--- src/rtl/lpc_autocorr.sv ---
// Frame autocorrelation R[0..ORDER] over an N-sample buffer.
// One multiply-accumulate per two cycles through a combinational read port.
module lpc_autocorr #(
    parameter int N     = 160,
    parameter int ORDER = 10
) (
    input  logic               clk,
    input  logic               reset,
    input  logic               start,
    output logic [7:0]         raddr,
    input  logic signed [15:0] rdata,
    output logic               busy,
    output logic               r_valid,
    output logic [3:0]         r_lag,
    output logic signed [39:0] r_value,
    output logic               done
);

    localparam logic [1:0] S_IDLE = 2'd0;
    localparam logic [1:0] S_RD_A = 2'd1;
    localparam logic [1:0] S_RD_B = 2'd2;

    localparam logic [7:0] N_LAST = 8'(N - 1);
    localparam logic [7:0] K_LAST = 8'(ORDER);

    logic [1:0]         state_q, state_d;
    logic [7:0]         k_q, k_d;
    logic [7:0]         n_q, n_d;
    logic signed [39:0] acc_q, acc_d;
    logic signed [15:0] xa_q, xa_d;
    logic               r_valid_q, r_valid_d;
    logic               done_q, done_d;
    logic [3:0]         r_lag_q, r_lag_d;
    logic signed [39:0] r_value_q, r_value_d;

    logic signed [31:0] prod;
    logic signed [39:0] sum;

    // Exact 16x16 product, sign-extended into the 40-bit accumulator
    assign prod = xa_q * rdata;
    assign sum  = acc_q + {{8{prod[31]}}, prod};

    always_comb begin
        state_d   = state_q;
        k_d       = k_q;
        n_d       = n_q;
        acc_d     = acc_q;
        xa_d      = xa_q;
        r_valid_d = 1'b0;
        done_d    = 1'b0;
        r_lag_d   = r_lag_q;
        r_value_d = r_value_q;
        raddr     = 8'd0;
        case (state_q)
            S_IDLE: begin
                if (start) begin
                    k_d     = 8'd0;
                    n_d     = 8'd0;
                    acc_d   = '0;
                    state_d = S_RD_A;
                end
            end
            S_RD_A: begin
                raddr   = n_q;
                xa_d    = rdata;
                state_d = S_RD_B;
            end
            S_RD_B: begin
                raddr = n_q - k_q;
                if (n_q != N_LAST) begin
                    acc_d   = sum;
                    n_d     = n_q + 8'd1;
                    state_d = S_RD_A;
                end else begin
                    r_value_d = sum;
                    r_lag_d   = k_q[3:0];
                    r_valid_d = 1'b1;
                    if (k_q != K_LAST) begin
                        // Next lag begins at n = k+1 so n-k never underflows
                        k_d     = k_q + 8'd1;
                        n_d     = k_q + 8'd1;
                        acc_d   = '0;
                        state_d = S_RD_A;
                    end else begin
                        done_d  = 1'b1;
                        state_d = S_IDLE;
                    end
                end
            end
            default: state_d = S_IDLE;
        endcase
    end

    always_ff @(posedge clk) begin
        if (!reset) begin
            state_q   <= S_IDLE;
            k_q       <= '0;
            n_q       <= '0;
            acc_q     <= '0;
            xa_q      <= '0;
            r_valid_q <= 1'b0;
            done_q    <= 1'b0;
            r_lag_q   <= '0;
            r_value_q <= '0;
        end else begin
            state_q   <= state_d;
            k_q       <= k_d;
            n_q       <= n_d;
            acc_q     <= acc_d;
            xa_q      <= xa_d;
            r_valid_q <= r_valid_d;
            done_q    <= done_d;
            r_lag_q   <= r_lag_d;
            r_value_q <= r_value_d;
        end
    end

    assign busy    = (state_q != S_IDLE);
    assign r_valid = r_valid_q;
    assign done    = done_q;
    assign r_lag   = r_lag_q;
    assign r_value = r_value_q;

endmodule

--- config.mk ---
export PLATFORM = ihp-sg13g2
export DESIGN_NAME = lpc_autocorr
export DESIGN_NICKNAME = d
export VERILOG_FILES = /design/src/rtl/lpc_autocorr.sv
export SDC_FILE = /design/constraint.sdc
export NUM_CORES = 1
export LEC_CHECK = 0
export ABC_AREA = 0
export BUFFER_PORTS_ARGS = -buffer_cell sg13g2_buf_2
export CAP_MARGIN = 25
export CORE_MARGIN = 18
export CORE_UTILIZATION = 60
export DETAILED_ROUTE_END_ITERATION = 6
export GPL_TIMING_DRIVEN = 0
export PLACE_DENSITY = 0.74
export SLEW_MARGIN = 20
export SYNTH_ARGS = -nofsm -noshare
export SYNTH_HDL_FRONTEND = slang
export SYNTH_SLANG_ARGS = --single-unit
export TNS_END_PERCENT = 30
--- constraint.sdc ---
create_clock -name clk -period 11.6 [get_ports clk]
set_clock_uncertainty 0.05 [all_clocks]
set_input_delay 1.16 -clock clk [delete_from_list [all_inputs] [get_ports clk]]
set_output_delay 1.16 -clock clk [all_outputs]
set_load 0.01 [all_outputs]
* Word level (Yosys, flattened, before mapping) *
Index checks and enable logic that the tools add are counted.

word-level totals
  memory bits (writable) = 0
  bits of input ports = 19
  memories kept = 0
  latch bits = 0
  bits in registers = 120
  bits in read-only memories = 0

cells by class
  multipliers = 1
  add/subtract/negate cells = 4
  equal/unequal tests = 8
  magnitude comparators = 0
  muxes and demuxes = 17
  div/mod/pow operators = 0
  shift-type cells = 0
  reductions and logical operators = 8
  bitwise logic cells = 3

operators by type and width
  kind                 count
  $mux 40              3
  $pmux 40 s2          1
  $pmux 8 s2           3
  $add 40x40->40       1
  $mul 16x16->32       1
  $mux 8               4
  $add 8x1->8 const B  2
  $ne 8x4->1 const B   1
  $ne 8x8->1 const B   1
  $sub 8x8->8          1
  $ne 2x2->1 const B   3
  $pmux 2 s3           1
  $mux 1               4
  $reduce_and 2->1     2
  $reduce_and 4->1     1
  $reduce_bool 2->1    2
  $ne 3x3->1 const B   1
  $not 1->1            3
  $reduce_and 3->1     1
  $reduce_or 3->1      1
  $eq 2x1->1 const B   1
  $eq 2x2->1 const B   1
  $logic_not 2->1      1
  $mux 2               1

* Logic depth before layout (Yosys ltp) *
Gate-level depths: netlist of the first run.

  word-level depth = 4
  mapped depth = 49
  gate-level depth less buffers = 35

* Least setup slack after synthesis of the first run *
No wires, ideal clock.

  path type = input to register
  from = input rdata[4]
  to = register r_value_q[37], in the netlist r_value[37]
  stages = 45
  data arrival time = 6.191 ns
  setup time = 0.117 ns
  setup slack = 5.243 ns
  required time = 11.433 ns
  buffers on the path = 12
  cells stage by stage = buf_8 -> buf_16 -> buf_16 -> a22oi_1 -> o21ai_1 -> buf_1 -> xnor2_1 -> xnor2_1 -> buf_4 -> xnor2_1 -> xnor2_1 -> xnor2_1 -> or3_1 -> buf_2 -> a21o_1 -> buf_8 -> or2_1 -> buf_8 -> (+9 left out) -> a21oi_2 -> o21ai_1 -> a22oi_1 -> o21ai_1 -> buf_4 -> a21o_2 -> or2_1 -> a221oi_1 -> o21ai_1 -> buf_4 -> and2_1 -> buf_4 -> a221oi_1 -> nand2b_2 -> mux2_2 -> xor2_1 -> o21ai_1 -> and2_1

between the ends
  longest elaborated chain between the ends = 2

RTL lines
  what                    line  text
  start: declaration      11    input logic signed [15:0] rdata,
  $mul 16x16->32          40    assign prod = xa_q * rdata;
  $add 40x40->40          41    assign sum = acc_q + {{8{prod[31]}}, prod};
  end signal: assignment  114   r_value_q <= r_value_d;
  end: declaration        34    logic signed [39:0] r_value_q, r_value_d;

Every way passes these cells.
A chain may end at the register's enable or synchronous reset.

* Final worst setup path of the first run *
  from = register xa_q[2]
  to = register r_value_q[36], in the netlist r_value[36]

between the ends
  longest elaborated chain between the ends = 2

RTL lines
  what                      line  text
  start: declaration        30    logic signed [15:0] xa_q, xa_d;
  start signal: assignment  100   xa_q <= '0;
  start signal: assignment  110   xa_q <= xa_d;
  $mul 16x16->32            40
  $add 40x40->40            41

Every way passes these cells.

==> impl_metrics.csv, run 1 <==
group,metric,value,unit
outcome,status,"complete, but fails checks",
outcome,violations,"max-fanout violations",
synthesis,netlist_area,40430,um2
detailed_routing,via_count,25142,
layout,diodes,0,
detailed_routing,firstDrtPassIters,7,
detailed_routing,drt_wl_total,102600,um
place,port_buffers,57,
worst_setup_path,crit_arrival,8.36,ns
timing,rsz0062_at_grt,"no",
layout,regArea,5879,um2
pwr,p_per_area,58.49,nW/um2
detailed_routing,drt_iter0_markers,1978,
synthesis,syn_area_per_cell,11.46,um2
worst_setup_path,slowest_delay,0.39,ns
worst_setup_path,cpMostUsedCell,"o21ai_1",
worst_setup_path,cp-end-kind,"flip-flop",
place,gp_congestion,0.5007,
timing,setup_ws,3.437,ns
detailed_routing,ant_nets,0,
global_route,grt_max_degree,17,
layout,layout_commonest_cell,"nand2_1",
worst_setup_path,crit_slowest_cell,"a221oi_1",
synthesis,ys_ff_latch,120,
synthesis,synthCells,3529,
layout,area_growth,10.13,%
clock_network,clockBufferDepth,3,
layout,drive_above_1_share,0.07239,
detailed_routing,avgViaCountPerCell,6.409,
clock_network,cts_made_buffers,49,
worst_setup_path,cp-start-kind,"flip-flop",
timing,drv_fanout,1,
place,dp_hpwl,86450,um
clock_network,ctsHoldBuffers,0,
clock_network,htree_levels,5,
clock_network,cts_setup_buffers,0,
detailed_routing,detail_route.wl_per_cell,26.15,um
timing,fin_crit_sh,0.7037,
synthesis,yosysWarnings,1,
clock_network,cts_root_buf,"buf_8",
worst_setup_path,criticalPathCategory,"flip-flop to flip-flop",
floorplan,rows,68,
layout,multi_input_area,30080,um2
floorplan,chipHeight,295.6,um
clock_network,post_cts_resized,0,
layout,final_cell_mix,"nand2_1 (496), xnor2_1 (487), buf_1 (390), o21ai_1 (338), nor2_1 (330)",
place,pre_cts_ws,3.288,ns
timing,fmax,122.5,MHz
synthesis,synth.distinct_cells,40,
worst_setup_path,cp_max_fo,8,
floorplan,start_util,0.6068,
global_route,grt_pass1_vias,22977,
clock_network,cts_tree,"built",
pwr,power.total,2.605,mW
timing,hold_violations,0,
floorplan,well_tap_count,0,
detailed_routing,drc,0,
global_route,overflow,0,
timing,maxSlewViolCount,0,
timing,finalSetupViolCount,0,
synthesis,synthFlopType,"dfrbpq_1",
floorplan,die_width,295.6,um
synthesis,yosysSeqAreaShare,0.1454,
floorplan,die-area,87370,um2
timing,tightest_slew,0.4435,ns
worst_setup_path,critPathBufInv,14,
worst_hold_path,hold_path.class,"flip-flop to flip-flop",
job,cap_violations,0,
layout,post-route-util,0.6683,
clock_network,clk_latency,0.37,ns
layout,fillers,3644,
worst_setup_path,critPathTopFamily,"compound AO/OA/AOI/OAI gates",
global_route,track_usage,0.1499,
timing,setup_tns,0,ns
global_route,grt_antenna_before_repair,0,
pwr,ir_worst_vdd,1967,uV
timing,max-slew-margin-rel,0.8231,
clock_network,clkTransAtPathRegs,0.02,ns
floorplan,ios,74,
clock_network,cts_sinks,120,
layout,nets,3936,
floorplan,core,66620,um2
worst_setup_path,worstPathRequired,11.80,ns
timing,finalCriticalPeriod,8.163,ns
pwr,p_leak,1599,nW
global_route,grt_pass1_wl,157300,um
timing,holdWs,0.2541,ns
[routing by layer]
metal,part of all wire,wire [um],vias up,global-route usage
Metal3,0.43,44510,1280,0.2346
Metal4,0.093,9556,35,0.01339
Metal5,0.0028,286,-,0
Metal1,-,-,12425,-
Metal2,0.47,48230,11402,0.3666
[logic make-up after synthesis]
group	Yosys count	synth area share
compound gates	839	0.2098
xor+xnor	622	0.2233
buf+inv	475	0.1105
flops	120	0.1454
mux	26	0.01180
other cells	1	0.0001795
simple gates	1446	0.2990
[through the flow]
| step | area [um2] | std cells |
|---|---|---|
| after floorplan | 41290 | 3648 |
| after global placement | 41810 | 3705 |
| after detailed placement | 42980 | 3866 |
| after CTS | 44530 | 3923 |
| after global routing | 44530 | 3923 |
| final | 44530 | 3923 |
[sequential cells by signal, summed over array words and instances, names as in the netlist]
name	count
r_valid	1
done	1
n_q	8
xa_q	16
state_q	2
k_q	8
r_value	40
r_lag	4
acc_q	40
[final timing paths]
path,start,end,slack [ns],cells after the start
max,xa_q[2],r_value[36],3.44,49
min reg2reg,r_value[9],r_value[9],0.25,2
max reg2reg,xa_q[2],r_value[36],3.44,49
min,r_value[9],r_value[9],0.25,2
[layout make-up]
class | count | share of cell area
Multi-Input combinational cell | 2933 | 0.6755
Sequential cell | 120 | 0.1320
Buffer | 372 | 0.08773
Timing Repair Buffer | 218 | 0.03786
Clock buffer | 49 | 0.03378
Tie cell | 120 | 0.01956
Inverter | 103 | 0.01259
Clock inverter | 8 | 0.0009780
[cells in the mapped netlist (all sizes together) (83+ instances only)]
cell / n / area [um2]
nand2: 503 / 3676
xnor2: 487 / 7069
buf: 372 / 3906
o21ai: 338 / 3066
nor2: 333 / 2428
a21oi: 269 / 2522
xor2: 135 / 1960
dfrbpq: 120 / 5879
and2: 117 / 1061
inv: 103 / 560.6
a21o: 99 / 1259
nand2b: 83 / 758.4
[where the power goes]
| group | total [mW] | switching [mW] | internal (mW) |
|---|---|---|---|
| logic | 1.44 | 0.884 | 0.557 |
| registers | 0.586 | 0.00443 | 0.581 |
| clock network | 0.577 | 0.166 | 0.410 |
[worst min-delay path: cells and delay by family, from the launching register on]
kind / cells / cell delay, ns
AO/OA/AOI/OAI: 1 / 0.07
flip-flops: 1 / 0.17
AND/OR/NAND/NOR: 1 / 0.03
(Power assumes the default switching activity.)
==> inputs of run 2 (changes only) <==
ABC_AREA = 1   (was 0)
clock period = 8.1 ns   (was 11.6 ns; I/O delays follow)
==> impl_metrics.csv, run 2 <==
group,metric,value,unit
outcome,status,"complete, but fails checks",
outcome,violations,"max-fanout violations",
floorplan,die_width,272.2,um
timing,fmax,175.1,MHz
worst_setup_path,critPathBufInv,5,
timing,finalCriticalPeriod,5.713,ns
clock_network,htree_levels,5,
detailed_routing,drt_iter0_markers,1127,
layout,regArea,5879,um2
worst_setup_path,critPathTopFamily,"simple AND/OR/NAND/NOR gates",
worst_setup_path,cp-end-kind,"flip-flop",
layout,diodes,0,
timing,rsz0062_at_grt,"no",
timing,finalSetupViolCount,0,
global_route,track_usage,0.1213,
layout,layout_commonest_cell,"nand2_1",
worst_setup_path,ff2ff_path_depth,51,
pwr,ir_worst_vdd,9449,uV
layout,area_growth,10.72,%
pwr,p_leak,1298,nW
clock_network,post_cts_resized,0,
synthesis,synth_top_area_frac,0.1756,
layout,drive_above_1_share,0.08925,
floorplan,die-area,74090,um2
synthesis,synth_most_common_cell,"nand2_1",
clock_network,cts_root_buf,"buf_8",
worst_setup_path,worst-path-stages,51,
timing,hold_violations,0,
global_route,grt_pass1_vias,18127,
floorplan,start_util,0.6060,
synthesis,ys_ff_latch,120,
synthesis,netlist_area,33470,um2
clock_network,cts_made_buffers,49,
pwr,p_per_area,164.0,nW/um2
synthesis,yosysWarnings,1,
synthesis,synth.distinct_cells,33,
global_route,grt_antenna_before_repair,0,
worst_setup_path,criticalPathCategory,"flip-flop to flip-flop",
worst_hold_path,hold_path.class,"flip-flop to flip-flop",
clock_network,ctsHoldBuffers,0,
detailed_routing,drc,0,
synthesis,synth.area.top_cells,"dfrbpq_1 (18%), xnor2_1 (14%), nand2_1 (12%), xor2_1 (10%), a21oi_1 (7.5%)",
timing,setup_tns,0,ns
timing,fin_crit_sh,0.7052,
detailed_routing,avgViaCountPerCell,5.630,
synthesis,syn_area_per_cell,11.06,um2
timing,maxSlewViolCount,0,
floorplan,core,55230,um2
timing,drv_fanout,1,
place,port_buffers,56,
timing,tightest_slew,0.3045,ns
detailed_routing,via_count,18861,
synthesis,synthFlopType,"dfrbpq_1",
timing,max-slew-margin-rel,0.8785,
detailed_routing,drt_wl_total,68310,um
worst_hold_path,holdPathStages,2,
job,cap_violations,0,
worst_setup_path,crit_arrival,5.89,ns
clock_network,cts_tree,"built",
clock_network,cts_setup_buffers,0,
place,dp_hpwl,57950,um
worst_setup_path,cp_max_fo,8,
clock_network,clockBufferDepth,3,
detailed_routing,firstDrtPassIters,5,
layout,fillers,3109,
clock_network,clk_latency,0.37,ns
synthesis,yosysSeqAreaShare,0.1756,
floorplan,well_tap_count,0,
worst_setup_path,worst-r2r-setup-slack,2.39,ns
worst_setup_path,cp-start-kind,"flip-flop",
clock_network,clkTransAtPathRegs,0.03,ns
detailed_routing,ant_nets,0,
place,gp_congestion,0.4628,
floorplan,rows,62,
synthesis,synthCells,3026,
detailed_routing,detail_route.wl_per_cell,20.39,um
global_route,overflow,0,
pwr,power.total,6.078,mW
global_route,grt_pass1_wl,110200,um
worst_setup_path,crit_slowest_cell,"dfrbpq_1",
floorplan,ios,74,
worst_setup_path,worstPathRequired,8.28,ns
worst_setup_path,slowest_delay,0.21,ns
global_route,grt_max_degree,17,
layout,multi_input_area,24230,um2
synthesis,synth.top_cells.by_count,"nand2_1 (569), xnor2_1 (316), inv_1 (311)",
floorplan,chipHeight,272.2,um
synthesis,yosysTopAreaCell,"dfrbpq_1",
layout,nets,3363,
layout,final_cell_mix,"nand2_1 (569), inv_1 (319), xnor2_1 (316), a21oi_1 (277), nor2_1 (252)",
clock_network,cts_sinks,120,
## run 2: cell count changes in the layout (fill, tap and decap cells not counted), sizes merged, moves of 70 or more
cell / before / now
nor2: 333 / 255
o21ai: 338 / 153
buf: 639 / 343
or2: 79 / 9
nand2: 503 / 671
xnor2: 487 / 316
xor2: 135 / 230
inv: 111 / 329
## run 2: report_power, final
group | total, mW | internal (mW) | switching [mW]
Sequential | 0.896 | 0.876 | 0.0194
Clock | 0.829 | 0.587 | 0.241
Combinational | 4.35 | 1.88 | 2.48
## run 2: worst paths after layout
check	from	endpoint
worst max-delay path	xa_q[2]	acc_q[39]
worst min-delay path	acc_q[7]	acc_q[7]
worst max register to register	xa_q[2]	acc_q[39]
worst min register to register	acc_q[7]	acc_q[7]
## run 2: cell families (layout without fill, tap and decap cells)
| family | count (synthesis) | in the layout | synth area share |
|---|---|---|---|
| AO/OA/AOI/OAI | 526 | 526 | 0.1524 |
| AND/OR/NAND/NOR | 1366 | 1366 | 0.3347 |
| XOR/XNOR | 546 | 546 | 0.2368 |
| flip-flops | 120 | 120 | 0.1756 |
| buffers and inverters | 467 | 672 | 0.1003 |
| other | 1 | 120 | 0.0002168 |
## run 2: routing by layer
layer | GRT usage | vias up | wire (um)
Metal5 | 0 | - | 48
Metal4 | 0.007264 | 7 | 4288
Metal3 | 0.1770 | 614 | 26440
Metal2 | 0.3159 | 8173 | 37530
Metal1 | - | 10067 | -
## run 2: layout make-up
type | count | share of cell area
tie cells | 120 | 0.02350
flip-flops and latches | 120 | 0.1586
repair buffers | 148 | 0.03173
clock inverters | 8 | 0.001175
multi-input cells | 2438 | 0.6538
inverters | 321 | 0.04783
clock buffers | 49 | 0.04059
plain buffers | 146 | 0.04274
## run 2: worst register-to-register path: cells and delay by family (launching register included)
family | cells | stage delay (ns)
and+or+nand+nor | 33 | 2.50
xor gates and xnor gates | 10 | 1.65
buffers and inverters | 5 | 0.78
AOI/OAI and AO/OA | 3 | 0.39
DFF | 1 | 0.21
## run 2: stage by stage
step	hold slack (ns)	setup WS (ns)	area, um2	cells	util
global route	0.2677	1.758	37060	3350	0.6709
global placement	0.2305	2.458	34840	3201	0.6308
CTS	0.2416	2.405	37060	3350	0.6709
detailed placement	0.2357	2.031	35510	3293	0.6429
floorplan	0.2334	3.033	34340	3145	-
finish	0.2471	2.387	37060	3350	0.6709
==> inputs of run 3 (changes only) <==
CORE_UTILIZATION = 59   (was 60)
PLACE_DENSITY = 0.76   (was 0.74)
clock period = 5.1 ns   (was 8.1 ns; I/O delays follow)
==> impl_metrics.csv, run 3 (synthesized netlist as in run 2, its figures left out) <==
group,metric,value,unit
clock_network,cts_made_buffers,49,
pwr,p_leak,1227,nW
worst_setup_path,cp-start-kind,"input port",
place,port_buffers,56,
pwr,power.total,11.15,mW
worst_setup_path,crit_slowest_cell,"xor2_1",
detailed_routing,drt_wl_total,74190,um
floorplan,chipHeight,274.2,um
detailed_routing,detail_route.wl_per_cell,20.71,um
outcome,violations,"max-fanout violations, negative setup slack",
pwr,p_per_area,281.8,nW/um2
floorplan,die-area,75180,um2
layout,stdcell_count,3583,
clock_network,cts_root_buf,"buf_8",
layout,diodes,0,
worst_setup_path,worstPathRequired,5.29,ns
pwr,ir_worst_vdd,14690,uV
timing,setup_ws,-0.2092,ns
clock_network,cts_sinks,120,
place,dp_cells,3293,
timing,fin_crit_sh,1.041,
timing,rsz0062_at_grt,"yes",
detailed_routing,drc,0,
layout,post-route-util,0.7106,
floorplan,ios,74,
layout,final_cell_mix,"nand2_1 (531), buf_1 (370), xnor2_1 (316), inv_1 (315), a21oi_1 (263)",
timing,maxSlewViolCount,0,
worst_setup_path,ff2ff_path_depth,49,
timing,finalCriticalPeriod,5.309,ns
layout,layout_commonest_cell,"nand2_1",
clock_network,htree_levels,5,
timing,tightest_slew,0.2897,ns
place,dp_hpwl,58090,um
outcome,status,"complete, but fails checks",
clock_network,clkTransAtPathRegs,0.02,ns
layout,area_growth,18.21,%
worst_hold_path,hold_path.class,"flip-flop to flip-flop",
layout,nets,3596,
global_route,grt_pass1_vias,18864,
global_route,grt_pass1_wl,117500,um
global_route,track_usage,0.1252,
clock_network,ctsHoldBuffers,0,
worst_setup_path,crit_arrival,5.50,ns
layout,drive_above_1_share,0.1195,
worst_hold_path,holdPathStages,2,
worst_setup_path,cpMostUsedCell,"nand2_2",
timing,max-slew-margin-rel,0.8845,
timing,finalSetupViolCount,10,
worst_setup_path,cp_max_fo,8,
floorplan,well_tap_count,0,
detailed_routing,avgViaCountPerCell,5.641,
floorplan,start_util,0.6011,
timing,drv_fanout,1,
clock_network,cts_tree,"built",
job,cap_violations,0,
detailed_routing,drt_iter0_markers,1292,
timing,hold_violations,0,
detailed_routing,ant_nets,0,
global_route,grt_antenna_before_repair,0,
global_route,overflow,0,
detailed_routing,via_count,20210,
floorplan,rows,62,
worst_setup_path,cp-end-kind,"flip-flop",
clock_network,clockBufferDepth,3,
place,gp_congestion,0.4950,
detailed_routing,firstDrtPassIters,5,
floorplan,core,55680,um2
timing,fmax,188.4,MHz
worst_setup_path,slowest_delay,0.21,ns
floorplan,die_width,274.2,um
global_route,grt_max_degree,17,
worst_setup_path,criticalPathCategory,"input port to flip-flop",
timing,setup_tns,-1.266,ns
clock_network,clk_latency,0.37,ns
-- run 3: changes by cell type in the layout (fill, tap and decap cells not counted), sizes merged --
| cell | before | now |
|---|---|---|
| buf | 343 | 576 |
-- run 3: cell type report --
type	instances	area [um2]
fill	2909	16120
tie	120	870.9
sequential	120	5884
inverter	321	1787
clock inverter	8	43.55
clock buffer	49	1504
buffer	143	1615
timing repair buffer	384	3304
multi-input combinational	2438	24560
-- run 3: path summary, 6_finish.rpt --
kind | to | startpoint | slack, ns
worst min-delay path | r_value[0] | r_value[0] | 0.25
worst max register to register | acc_q[36] | xa_q[7] | -0.20
worst min register to register | r_value[0] | r_value[0] | 0.25
worst max-delay path | acc_q[36] | rdata[12] | -0.21
-- run 3: per-layer routing --
| layer | routed length (um) | vias up | global-route usage |
|---|---|---|---|
| Metal1 | - | 10542 | - |
| Metal2 | 40780 | 8828 | 0.3376 |
| Metal3 | 27730 | 830 | 0.1735 |
| Metal4 | 5600 | 10 | 0.008544 |
| Metal5 | 78 | - | 0 |
-- run 3: worst max-delay path, delay by kind of cell --
family                 cells  cell delay [ns]
AND/OR/NAND/NOR           26             2.06
XOR/XNOR                   9             1.56
buffers and inverters      9             0.91
AO/OA/AOI/OAI              4             0.44
-- run 3: through the flow --
stage	setup slack [ns]	hold WS, ns	cell area (um2)
global placement	-0.2536	0.2325	34840
floorplan	0.3327	0.2334	34340
global route	-0.6195	0.2839	39570
finish	-0.2092	0.2501	39570
detailed placement	-0.6350	0.2507	35510
CTS	0.002796	0.2579	38760
-- run 3: power breakdown --
| part | internal [mW] | switching, mW |
|---|---|---|
| Clock | 0.933 | 0.401 |
| Sequential | 1.39 | 0.0339 |
| Combinational | 3.76 | 4.63 |
| Total | 6.09 | 5.06 |
-- run 3: repair_timing --
action / in CTS / in global routing
endpoints found under the setup margin: 17 / 23
setup buffers: 164 / 87
pin swaps: 106 / 129
resized for setup: 103 / 64
